## config.mk

```make
export PLATFORM = asap7
export DESIGN_NAME = s641_scan_state
export DESIGN_NICKNAME = d
export VERILOG_FILES = /design/src/rtl/s641_pkg.sv /design/src/rtl/s641_state_reg.sv /design/src/rtl/s641_scan_state.sv
export SDC_FILE = /design/constraint.sdc
export NUM_CORES = 1
export LEC_CHECK = 0
export ABC_AREA = 1
export ABC_CLOCK_PERIOD_IN_PS = 580
export BUFFER_PORTS_ARGS = -buffer_cell BUFx2_ASAP7_75t_R
export CELL_PAD_IN_SITES_DETAIL_PLACEMENT = 2
export CELL_PAD_IN_SITES_GLOBAL_PLACEMENT = 2
export CORE_MARGIN = 3
export CORE_UTILIZATION = 23
export CORNER = BC
export CTS_BUF_LIST = BUFx4_ASAP7_75t_R BUFx8_ASAP7_75t_R BUFx16f_ASAP7_75t_R
export DETAILED_ROUTE_END_ITERATION = 16
export HOLD_SLACK_MARGIN = 6.0
export PLACE_DENSITY_LB_ADDON = 0.12
export SLEW_MARGIN = 25
export SYNTH_ARGS = -nofsm -noshare
export SYNTH_HDL_FRONTEND = slang
export SYNTH_HIERARCHICAL = 1
export SYNTH_MINIMUM_KEEP_SIZE = 0
export SYNTH_SLANG_ARGS = --single-unit
export TNS_END_PERCENT = 20
```

## constraint.sdc

```tcl
# times in ps, capacitances in fF
create_clock -name CK -period 580 [get_ports CK]
set_input_delay 116 -clock CK [delete_from_list [all_inputs] [get_ports CK]]
set_output_delay 116 -clock CK [all_outputs]
set_load 2 [all_outputs]
```

## src/rtl/s641_pkg.sv

```systemverilog
// Shared constants and types for the s641 scan-state wrapper.
package s641_pkg;

  localparam int NSTATE    = 19;
  localparam int SHIFT_LEN = 19;
  localparam int CNT_W     = 5;

  typedef enum logic [1:0] {
    ST_IDLE  = 2'd0,
    ST_CAPT  = 2'd1,
    ST_SHIFT = 2'd2,
    ST_DONE  = 2'd3
  } state_e;

  // Operation applied to the present-state register on the next clock edge.
  typedef enum logic [1:0] {
    PS_HOLD  = 2'd0,
    PS_LOAD  = 2'd1,
    PS_SHIFT = 2'd2
  } ps_op_e;

endpackage

```

## src/rtl/s641_state_reg.sv

```systemverilog
// Present-state register with load / shift-right / hold mux; 1-cycle latency.
// No backpressure: the selected operation is applied on every rising clock edge.
module s641_state_reg
  import s641_pkg::*;
#(
  parameter int W = NSTATE
) (
  input  logic         clk,
  input  logic         rst_n,
  input  ps_op_e       op,
  input  logic [W-1:0] ns,
  input  logic         scan_in,
  output logic [W-1:0] ps
);

  logic [W-1:0] ps_d;
  logic [W-1:0] ps_q;

  // Shifting moves toward bit 0, so the LSB is always the next bit to unload.
  always_comb begin
    ps_d = ps_q;
    case (op)
      PS_LOAD:  ps_d = ns;
      PS_SHIFT: ps_d = {scan_in, ps_q[W-1:1]};
      default:  ps_d = ps_q;
    endcase
  end

  always_ff @(posedge clk) begin
    if (!rst_n) begin
      ps_q <= '0;
    end else begin
      ps_q <= ps_d;
    end
  end

  assign ps = ps_q;

endmodule

```

## src/rtl/s641_scan_state.sv

```systemverilog
// s641 state register with scan unload/load FSM; NS->PS 1 cycle when functional.
// No backpressure: once started, a scan operation runs to completion and ignores inputs.
module s641_scan_state #(
  parameter int NSTATE = s641_pkg::NSTATE
) (
  input  logic              CK,
  input  logic              RSTN,
  input  logic [NSTATE-1:0] NS,
  output logic [NSTATE-1:0] PS,
  input  logic              FUNC_EN,
  input  logic              SCAN_REQ,
  input  logic              SCAN_IN,
  output logic              SCAN_OUT,
  output logic              SCAN_BUSY,
  output logic              SCAN_DONE,
  input  logic              SCAN_CAPT
);

  import s641_pkg::*;

  state_e             state_d;
  state_e             state_q;
  logic [CNT_W-1:0]   cnt_d;
  logic [CNT_W-1:0]   cnt_q;
  ps_op_e             ps_op;
  logic [NSTATE-1:0]  ps;

  // Requests are only looked at in IDLE; DONE always falls back to IDLE first.
  always_comb begin
    state_d = state_q;
    cnt_d   = cnt_q;
    ps_op   = PS_HOLD;
    case (state_q)
      ST_IDLE: begin
        if (SCAN_REQ) begin
          state_d = SCAN_CAPT ? ST_CAPT : ST_SHIFT;
          cnt_d   = '0;
        end else if (FUNC_EN) begin
          ps_op = PS_LOAD;
        end
      end
      ST_CAPT: begin
        ps_op   = PS_LOAD;
        cnt_d   = '0;
        state_d = ST_SHIFT;
      end
      ST_SHIFT: begin
        ps_op = PS_SHIFT;
        if (cnt_q == CNT_W'(SHIFT_LEN - 1)) begin
          cnt_d   = '0;
          state_d = ST_DONE;
        end else begin
          cnt_d = cnt_q + CNT_W'(1);
        end
      end
      ST_DONE: begin
        state_d = ST_IDLE;
      end
      default: begin
        state_d = ST_IDLE;
        cnt_d   = '0;
      end
    endcase
  end

  always_ff @(posedge CK) begin
    if (!RSTN) begin
      state_q <= ST_IDLE;
      cnt_q   <= '0;
    end else begin
      state_q <= state_d;
      cnt_q   <= cnt_d;
    end
  end

  s641_state_reg #(
    .W (NSTATE)
  ) u_state_reg (
    .clk     (CK),
    .rst_n   (RSTN),
    .op      (ps_op),
    .ns      (NS),
    .scan_in (SCAN_IN),
    .ps      (ps)
  );

  assign PS        = ps;
  assign SCAN_OUT  = ps[0];
  assign SCAN_BUSY = (state_q != ST_IDLE);
  assign SCAN_DONE = (state_q == ST_DONE);

endmodule

```

==> impl_metrics.py, run 1 <==
metrics = {
    "status": {
        "status": "finished, final reports clean",
    },
    "synth": {
        "synth.largest_area_cell": "DFFHQNx1",
        "synth_nets": 246,
        "yosys_register_bits": 26,
        "synthSimpleGateAreaFrac": 0.388,
        "synth_cells": 221,
        "synth_comb_area_leader": "simple AND/OR/NAND/NOR gates",
        "synth_warnings": 33,
        "synth_top_area_frac": 0.310,
        "yosysSeqAreaShare": 0.310,
        "synth_fa_ha_area_frac": 0,
        "syn_area_um2": 24.5,
        "synth_xor_area_frac": 0.0333,
        "synth-compound-area-share": 0.142,
        "synth_area_leaders": "DFFHQNx1, NOR2x1, AOI21x1",
        "syn_area_per_cell_um2": 0.111,
        "synth_cell_type_count": 24,
    },
    "sta": {
        "min_period_ps": 261,
        "finalSetupViolCount": 0,
        "rsz0062_at_grt": "no",
        "finalCritPeriodShare": 0.450,
        "fmax_mhz": 3840,
        "setup_tns_ps": 0,
        "final_max_slew_viol_count": 0,
        "worst_pin_slew_ps": 102,
        "hold_violations": 0,
        "fin_skew_ps": 2.29,
        "slew_headroom": 0.682,
        "holdWs_ps": 51.7,
    },
    "detailed_routing": {
        "routed_wl_um": 591,
        "drc": 0,
        "post_drt_wl_per_cell_um": 1.74,
        "routed.top_layer": "M5",
        "ant_nets": 0,
        "firstDrtPassIters": 4,
        "dr_wl_m4_um": 86,
        "first_iter_violations": 31,
        "wl_m3_um": 211,
        "m2_length_um": 240,
        "vias": 1655,
        "via_per_inst": 4.88,
    },
    "place": {
        "dpl_cell_area_um2": 29.3,
        "gp_congestion": 0.501,
        "port-buffer-count": 46,
        "hpwl_um": 469,
    },
    "layout": {
        "area_growth_pct": 21.1,
        "design_area_um2": 29.7,
        "drive_above_1_share": 0.249,
        "fin_nets": 291,
        "antenna_cells": 0,
    },
    "grt": {
        "grt_max_degree": 20,
        "grt_first_pass_wirelength_um": 921,
        "grt_usage": 0.0277,
        "grt_pass1_vias": 1767,
        "grt_overflow": 0,
    },
    "setup_path": {
        "end_kind": "output pin",
        "crit_slowest_cell": "DFFHQNx1",
        "worstPathMaxFanout": 7,
        "crit_buf_inv": 1,
        "required_ps": 464,
        "crit_family": "flip-flops",
        "path_class": "flop to output pin",
        "crit_arrival_ps": 145,
        "startpoint_type": "flop",
        "worst_path_largest_cell_delay_ps": 63,
        "cp_cell_sequence": "NAND2x2 > BUFx2",
    },
    "power": {
        "irDropWorstVdd_v": 0.00122,
        "power_density_nw_per_um2": 6320,
        "leakagePower_nw": 16.0,
    },
    "clock_tree": {
        "htree_levels": 1,
        "ctsRootBufferMaster": "BUFx4",
        "cts_tree": "built",
        "insertion_delay_ps": 42,
        "post_cts_resized": 0,
        "clock_sinks": 26,
        "clkTransAtPathRegs_ps": 22,
        "cts_buffers": 3,
        "holdBufCountCts": 0,
        "cts_max_path_buffers": 2,
        "cts_setup_buffers": 0,
    },
    "floorplan": {
        "initial_core_util": 0.239,
        "row_count": 37,
        "dieArea_um2": 266,
        "io_pins": 47,
        "die_h_um": 16.3,
        "dieWidth_um": 16.3,
        "core_area_um2": 102,
    },
    "worst_hold_path": {
        "min_path_type": "flop to flop",
    },
    "flow_run": {
        "maxCapViolations": 0,
    },
}
cells by family after synthesis:
kind of cell | Yosys count
AND/OR/NAND/NOR | 102
AO/OA/AOI/OAI | 30
flip-flops | 26
buffers and inverters | 58
XOR/XNOR | 5
synthesized netlist by cell type:
| cell type | count |
|---|---|
| BUFx6f | 4 |
| INVx4 | 1 |
| NOR2x1 | 65 |
| NAND2x1 | 25 |
| INVx3 | 1 |
| BUFx2 | 2 |
| AO21x1 | 1 |
| XNOR2x1 | 1 |
| XNOR2x2 | 1 |
| AND3x1 | 1 |
| AND2x2 | 1 |
| NAND3x1 | 1 |
| INVx2 | 2 |
| XOR2x2 | 3 |
| OA21x2 | 1 |
| NAND2x2 | 4 |
| OR2x2 | 1 |
| AOI21x1 | 24 |
| NOR3x1 | 3 |
| NOR2x2 | 1 |
| AOI22x1 | 1 |
| DFFHQNx1 | 26 |
| INVx1 | 48 |
| OAI21x1 | 3 |
power by group:
group	total [mW]	internal (mW)	switching, mW	leakage [nW]
clock network	0.0372	0.0136	0.0237	0.277
logic	0.0669	0.0232	0.0437	11.5
registers	0.0834	0.0773	0.00611	4.25
sequential cells by signal, indices dropped and copies added (netlist names):
signal          flops
state_q             2
cnt_q               5
u_state_reg/ps     19
per-layer routing:
metal,global-route usage,vias to the layer above
M5,0.0164,0
M4,0.0244,26
M6,0,0
M7,0,-
M2,0.0570,835
M3,0.0411,68
M1,-,726
worst register-to-register path, stage by stage (launching register included):
cell and delay, ps:
DFFHQNx1 60, INVx3 15, NAND2x1 18, INVx2 17
INVx1 15, NAND2x2 31, NOR2x1 22, NOR2x1 11
AOI21x1 10
placed cells by master, fill, tap and decap left out:
cell type,instances
NAND2x2,4
NAND3x1,1
XNOR2x1,1
BUFx4,3
XNOR2x2,1
NOR2x1,65
INVx4,1
OA21x2,1
DFFHQNx1,26
BUFx2,46
NOR2x2,1
INVx2,2
AOI22x1,1
XOR2x2,3
NOR3x1,3
AND2x2,1
OAI21x1,3
INVx3,2
NAND2x1,25
AOI21x1,24
INVx1,48
OR2x2,1
AO21x1,1
AND3x1,1
cell type report:
class                   instances  area (um^2)
fillers                       609         72.8
multi-input cells             137         13.8
flip-flops and latches         26         7.58
repair buffers                 46         3.35
inverters                      52         2.38
well taps                      74         2.16
clock buffers                   3        0.306
clock inverters                 1       0.0729
stage by stage:
| step | worst slack (ps) | cells | utilization | power, mW |
|---|---|---|---|---|
| after floorplan | 332 | 221 | - | 0.142 |
| after global placement | 306 | 335 | 0.286 | 0.155 |
| after detailed placement | 305 | 335 | 0.286 | 0.155 |
| after CTS | 318 | 339 | 0.289 | 0.191 |
| after global routing | 313 | 339 | 0.289 | 0.196 |
| final | 319 | 339 | 0.289 | 0.188 |
path summary, 6_finish.rpt:
kind / from / to / slack, ps / cells past startpoint
setup / recovery: state_q[0]$_SDFFE_PN0P_ / SCAN_BUSY / 319 / 2
hold / removal: u_state_reg/ps[0]$_SDFFE_PN0P_ / u_state_reg/ps[0]$_SDFFE_PN0P_ / 52 / 3
hold reg to reg: u_state_reg/ps[0]$_SDFFE_PN0P_ / u_state_reg/ps[0]$_SDFFE_PN0P_ / 52 / 3
setup reg to reg: state_q[1]$_SDFFE_PN0P_ / u_state_reg/ps[4]$_SDFFE_PN0P_ / 370 / 8
No activity file was read; power rests on OpenSTA's default activity.
==> run 2: changes to the inputs <==
ABC_CLOCK_PERIOD_IN_PS = 255   (was 580)
clock period = 255 ps   (was 580 ps; I/O delays follow)
==> impl_metrics.py, run 2 (synthesis results as in run 1) <==
metrics = {
    "sta": {
        "hold_violations": 0,
        "setup_tns_ps": 0,
        "rsz0062_at_grt": "no",
        "finalSetupViolCount": 0,
        "fin_skew_ps": 1.89,
        "final_max_slew_viol_count": 0,
        "slew_headroom": 0.678,
        "fmax_mhz": 4660,
        "finalCritPeriodShare": 0.842,
        "worst_pin_slew_ps": 103,
        "min_period_ps": 215,
    },
    "floorplan": {
        "dieWidth_um": 16.3,
        "initial_core_util": 0.239,
        "io_pins": 47,
        "row_count": 37,
        "core_area_um2": 102,
        "dieArea_um2": 266,
        "die_h_um": 16.3,
    },
    "power": {
        "power_density_nw_per_um2": 14400,
        "comb_power_share": 0.357,
        "switching_power_mw": 0.167,
        "seq_power_share": 0.445,
        "irDropWorstVdd_v": 0.00311,
        "leakagePower_nw": 16.0,
        "power_frac_clock": 0.197,
        "switching_share": 0.391,
        "p_int_mw": 0.260,
    },
    "clock_tree": {
        "ctsRootBufferMaster": "BUFx4",
        "post_cts_resized": 0,
        "holdBufCountCts": 0,
        "cts_tree": "built",
        "cts_max_path_buffers": 2,
        "clock_sinks": 26,
        "insertion_delay_ps": 41,
        "clkTransAtPathRegs_ps": 22,
        "cts_setup_buffers": 0,
        "htree_levels": 1,
        "cts_buffers": 3,
    },
    "place": {
        "gp_congestion": 0.496,
        "port-buffer-count": 46,
        "hpwl_um": 476,
    },
    "grt": {
        "grt_pass1_vias": 1757,
        "grt_max_degree": 20,
        "grt_overflow": 0,
        "grt_usage": 0.0275,
        "grt_first_pass_wirelength_um": 915,
    },
    "layout": {
        "fill_cells": 598,
        "drive_above_1_share": 0.249,
        "antenna_cells": 0,
        "largest_reg_flops": 19,
        "area_growth_pct": 21.1,
        "mostFrequentLayoutCell": "NOR2x1",
        "final_core_util": 0.289,
        "fin_nets": 291,
        "final_cell_mix": "NOR2x1, INVx1, BUFx2",
    },
    "detailed_routing": {
        "post_drt_wl_per_cell_um": 1.75,
        "drc": 0,
        "first_iter_violations": 53,
        "vias": 1643,
        "routed_wl_um": 592,
        "via_per_inst": 4.85,
        "ant_nets": 0,
        "firstDrtPassIters": 4,
    },
    "status": {
        "status": "finished, final reports clean",
    },
    "setup_path": {
        "end_kind": "flop",
        "crit_family": "simple AND/OR/NAND/NOR gates",
        "worst_path_largest_cell_delay_ps": 60,
        "path_class": "flop to flop",
        "worstPathMaxFanout": 19,
        "crit_buf_inv": 3,
        "cp_cell_sequence": "INVx3 > NAND2x1 > INVx2 > INVx1 > NAND2x2 > NOR2x1 > NOR2x1 > AOI21x1",
        "cp_common_cell": "NOR2x1",
        "regToRegStartpoint": "state_q[1]$_SDFFE_PN0P_",
        "crit_arrival_ps": 245,
        "required_ps": 285,
        "startpoint_type": "flop",
        "startpoint": "state_q[1]$_SDFFE_PN0P_",
        "crit_slowest_cell": "DFFHQNx1",
    },
    "worst_hold_path": {
        "hp-start": "RSTN",
        "min_path_type": "primary input to flop",
    },
    "flow_run": {
        "maxCapViolations": 0,
    },
}
run 2: cell counts in the layout (fill, tap and decap cells not counted):
Identical to the previous run, type by type.
run 2: path summary, 6_finish.rpt:
kind / end / slack (ps) / cells after the start
hold / removal: state_q[1]$_SDFFE_PN0P_ / 23 / 2
hold reg to reg: u_state_reg/ps[0]$_SDFFE_PN0P_ / 52 / 3
setup / recovery: u_state_reg/ps[9]$_SDFFE_PN0P_ / 40 / 8
setup reg to reg: u_state_reg/ps[9]$_SDFFE_PN0P_ / 40 / 8
run 2: final cells by class:
| class | count | area [um^2] | area share |
|---|---|---|---|
| clock buffers | 3 | 0.306 | 0.0103 |
| clock inverters | 1 | 0.0729 | 0.00246 |
| inverters | 52 | 2.38 | 0.0801 |
| multi-input cells | 137 | 13.8 | 0.466 |
| flip-flops and latches | 26 | 7.58 | 0.256 |
| well taps | 74 | 2.16 | 0.0728 |
| repair buffers | 46 | 3.35 | 0.113 |
run 2: worst register-to-register path, stage by stage (launching register included):
cell and delay (ps):
DFFHQNx1 60, INVx3 15, NAND2x1 17, INVx2 18
INVx1 16, NAND2x2 28, NOR2x1 30, NOR2x1 11
AOI21x1 9
run 2: per-layer routing:
metal  GRT usage  vias to the layer above  wire, um
M7             0                        -         0
M6             0                        0         0
M5        0.0128                        0        41
M4        0.0235                       24        81
M3        0.0438                       55       217
M2        0.0565                      837       252
M1             -                      727         -
run 2: metrics by stage:
stage | hold slack, ps | power [mW] | setup WS [ps] | instance area, um^2 | cells
finish | 23.4 | 0.426 | 40.4 | 29.7 | 339
global route | 23.3 | 0.447 | 27.4 | 29.7 | 339
CTS | 22.8 | 0.434 | 43.0 | 29.7 | 339
detailed placement | 51.5 | 0.353 | 41.0 | 29.3 | 335
global placement | 50.8 | 0.353 | 42.4 | 29.3 | 335
floorplan | 51.0 | 0.323 | 62.2 | 24.5 | 221
run 2: power groups by stage:
stage	sequential [mW]	clock [mW]	combinational (mW)
final	0.190	0.0841	0.152
after global routing	0.191	0.0914	0.164
after CTS	0.190	0.0869	0.157
after detailed placement	0.196	0	0.157
after global placement	0.197	0	0.157
after floorplan	0.193	0	0.130
==> run 3: changes to the inputs <==
ABC_CLOCK_PERIOD_IN_PS = 175   (was 255)
clock period = 175 ps   (was 255 ps; I/O delays follow)
==> impl_metrics.py, run 3 (synthesis results as in run 1) <==
metrics = {
    "sta": {
        "finalSetupViolCount": 0,
        "setup_tns_ps": 0,
        "slew_headroom": 0.713,
        "holdWs_ps": 8.15,
        "worst_pin_slew_ps": 91.8,
        "min_period_ps": 170,
        "rsz0062_at_grt": "no",
        "hold_violations": 0,
        "setup_ws_ps": 5.45,
        "final_max_slew_viol_count": 0,
        "finalCritPeriodShare": 0.969,
        "fmax_mhz": 5900,
        "fin_skew_ps": 2.47,
    },
    "setup_path": {
        "crit_buf_inv": 2,
        "required_ps": 140,
        "regToRegStartpoint": "state_q[1]$_SDFFE_PN0P_",
        "crit_family": "flip-flops",
        "rr_worst_depth": 9,
        "cp_cell_sequence": "BUFx6f > NAND2x2 > BUFx3",
        "worstPathMaxFanout": 3,
        "rr_endpoint": "u_state_reg/ps[7]$_SDFFE_PN0P_",
        "end_kind": "output pin",
        "path_class": "flop to output pin",
        "r2r_slack_ps": 8,
        "startpoint_type": "flop",
        "crit_slowest_cell": "DFFHQNx2",
        "worst_path_largest_cell_delay_ps": 50,
        "crit_arrival_ps": 135,
    },
    "grt": {
        "grt_first_pass_wirelength_um": 913,
        "grt_overflow": 0,
        "grt_usage": 0.0276,
        "grt_pass1_vias": 1842,
        "grt_max_degree": 20,
    },
    "worst_hold_path": {
        "min_path_type": "primary input to flop",
        "hold_depth": 2,
        "hold-path-endpoint": "state_q[1]$_SDFFE_PN0P_",
        "hp-start": "RSTN",
    },
    "floorplan": {
        "core_area_um2": 102,
        "row_count": 37,
        "die_h_um": 16.3,
        "dieWidth_um": 16.3,
        "io_pins": 47,
        "dieArea_um2": 266,
        "initial_core_util": 0.239,
    },
    "detailed_routing": {
        "ant_nets": 0,
        "first_iter_violations": 1,
        "routed_wl_um": 593,
        "wl_m3_um": 245,
        "post_drt_wl_per_cell_um": 1.68,
        "vias": 1681,
        "firstDrtPassIters": 2,
        "m2_length_um": 235,
        "drc": 0,
        "via_per_inst": 4.76,
        "dr_wl_m4_um": 63,
    },
    "clock_tree": {
        "cts_max_path_buffers": 2,
        "cts_tree": "built",
        "insertion_delay_ps": 41,
        "ctsRootBufferMaster": "BUFx4",
        "cts_buffers": 3,
        "htree_levels": 1,
        "clock_sinks": 26,
        "clkTransAtPathRegs_ps": 22,
    },
    "layout": {
        "fin_nets": 305,
        "mostFrequentLayoutCell": "NOR2x1",
        "area_growth_pct": 30.2,
        "design_area_um2": 31.9,
        "antenna_cells": 0,
        "fill_cells": 633,
        "drive_above_1_share": 0.333,
        "final_cell_mix": "NOR2x1, INVx1, BUFx2",
        "largest_reg_flops": 19,
        "fin_cells": 353,
    },
    "status": {
        "status": "finished, final reports clean",
    },
    "place": {
        "pre_cts_slack_ps": 7.21,
        "gp_congestion": 0.493,
        "hpwl_um": 499,
        "port-buffer-count": 46,
        "dpl_cell_area_um2": 31.3,
        "dp.cells": 348,
    },
    "flow_run": {
        "maxCapViolations": 0,
    },
    "power": {
        "irDropWorstVdd_v": 0.00521,
        "leakagePower_nw": 18.9,
        "power_density_nw_per_um2": 21100,
    },
}
[run 3: changes by cell type in the layout (fill, tap and decap cells not counted), sizes merged]
cell	before	now
BUF	49	63
[run 3: area by class of cell]
| type | count | area, um^2 | share of cell area |
|---|---|---|---|
| sequential | 26 | 7.60 | 0.238 |
| clock inverter | 1 | 0.0729 | 0.00229 |
| clock buffer | 3 | 0.306 | 0.00960 |
| timing repair buffer | 60 | 4.90 | 0.154 |
| tap | 74 | 2.16 | 0.0677 |
| multi-input combinational | 137 | 14.4 | 0.453 |
| inverter | 52 | 2.41 | 0.0754 |
[run 3: how the worst max path moves through the flow]
| stage | start | end | slack [ps] | depth (start not counted) |
|---|---|---|---|---|
| after CTS | state_q[0]$_SDFFE_PN0P_ | SCAN_BUSY | 0.7 | 3 |
| after floorplan | state_q[1]$_SDFFE_PN0P_ | u_state_reg/ps[10]$_SDFFE_PN0P_ | -8 | 7 |
| final | state_q[1]$_SDFFE_PN0P_ | SCAN_BUSY | 5 | 3 |
| after global placement | FUNC_EN | u_state_reg/ps[7]$_SDFFE_PN0P_ | 8 | 10 |
| after detailed placement | FUNC_EN | u_state_reg/ps[7]$_SDFFE_PN0P_ | 7 | 10 |
| after global routing | state_q[1]$_SDFFE_PN0P_ | SCAN_BUSY | 0.6 | 3 |
[run 3: worst reg2reg max path, delay by kind of cell, from the launching register on]
| family | cells | stage delay (ps) |
|---|---|---|
| AND/OR/NAND/NOR | 4 | 46 |
| flip-flops | 1 | 49 |
| buffers and inverters | 4 | 52 |
| AO/OA/AOI/OAI | 1 | 9 |
[run 3: repair_timing]
action,in CTS,in global routing
hold buffers,0,0
setup buffers,0,1
resized for setup,0,4
endpoints found under the setup margin,0,2
endpoints found under the hold margin,0,0
[run 3: layer usage]
| layer | vias up | track usage | share of wire |
|---|---|---|---|
| M6 | 0 | 0 | 0 |
| M1 | 754 | - | - |
| M2 | 846 | 0.0529 | 0.40 |
| M5 | 0 | 0.0140 | 0.083 |
| M3 | 53 | 0.0502 | 0.41 |
| M4 | 28 | 0.0188 | 0.11 |
| M7 | - | 0 | 0 |
[run 3: power by group]
part | leakage (nW) | switching (mW) | internal, mW
sequential | 4.29 | 0.0162 | 0.257
clock | 0.277 | 0.0767 | 0.0449
combinational | 14.4 | 0.170 | 0.109
total | 18.9 | 0.262 | 0.411
[run 3: stage by stage]
stage	utilization	power (mW)
after floorplan	-	0.495
after global placement	0.306	0.564
after detailed placement	0.306	0.565
after CTS	0.309	0.683
after global routing	0.311	0.703
final	0.311	0.673
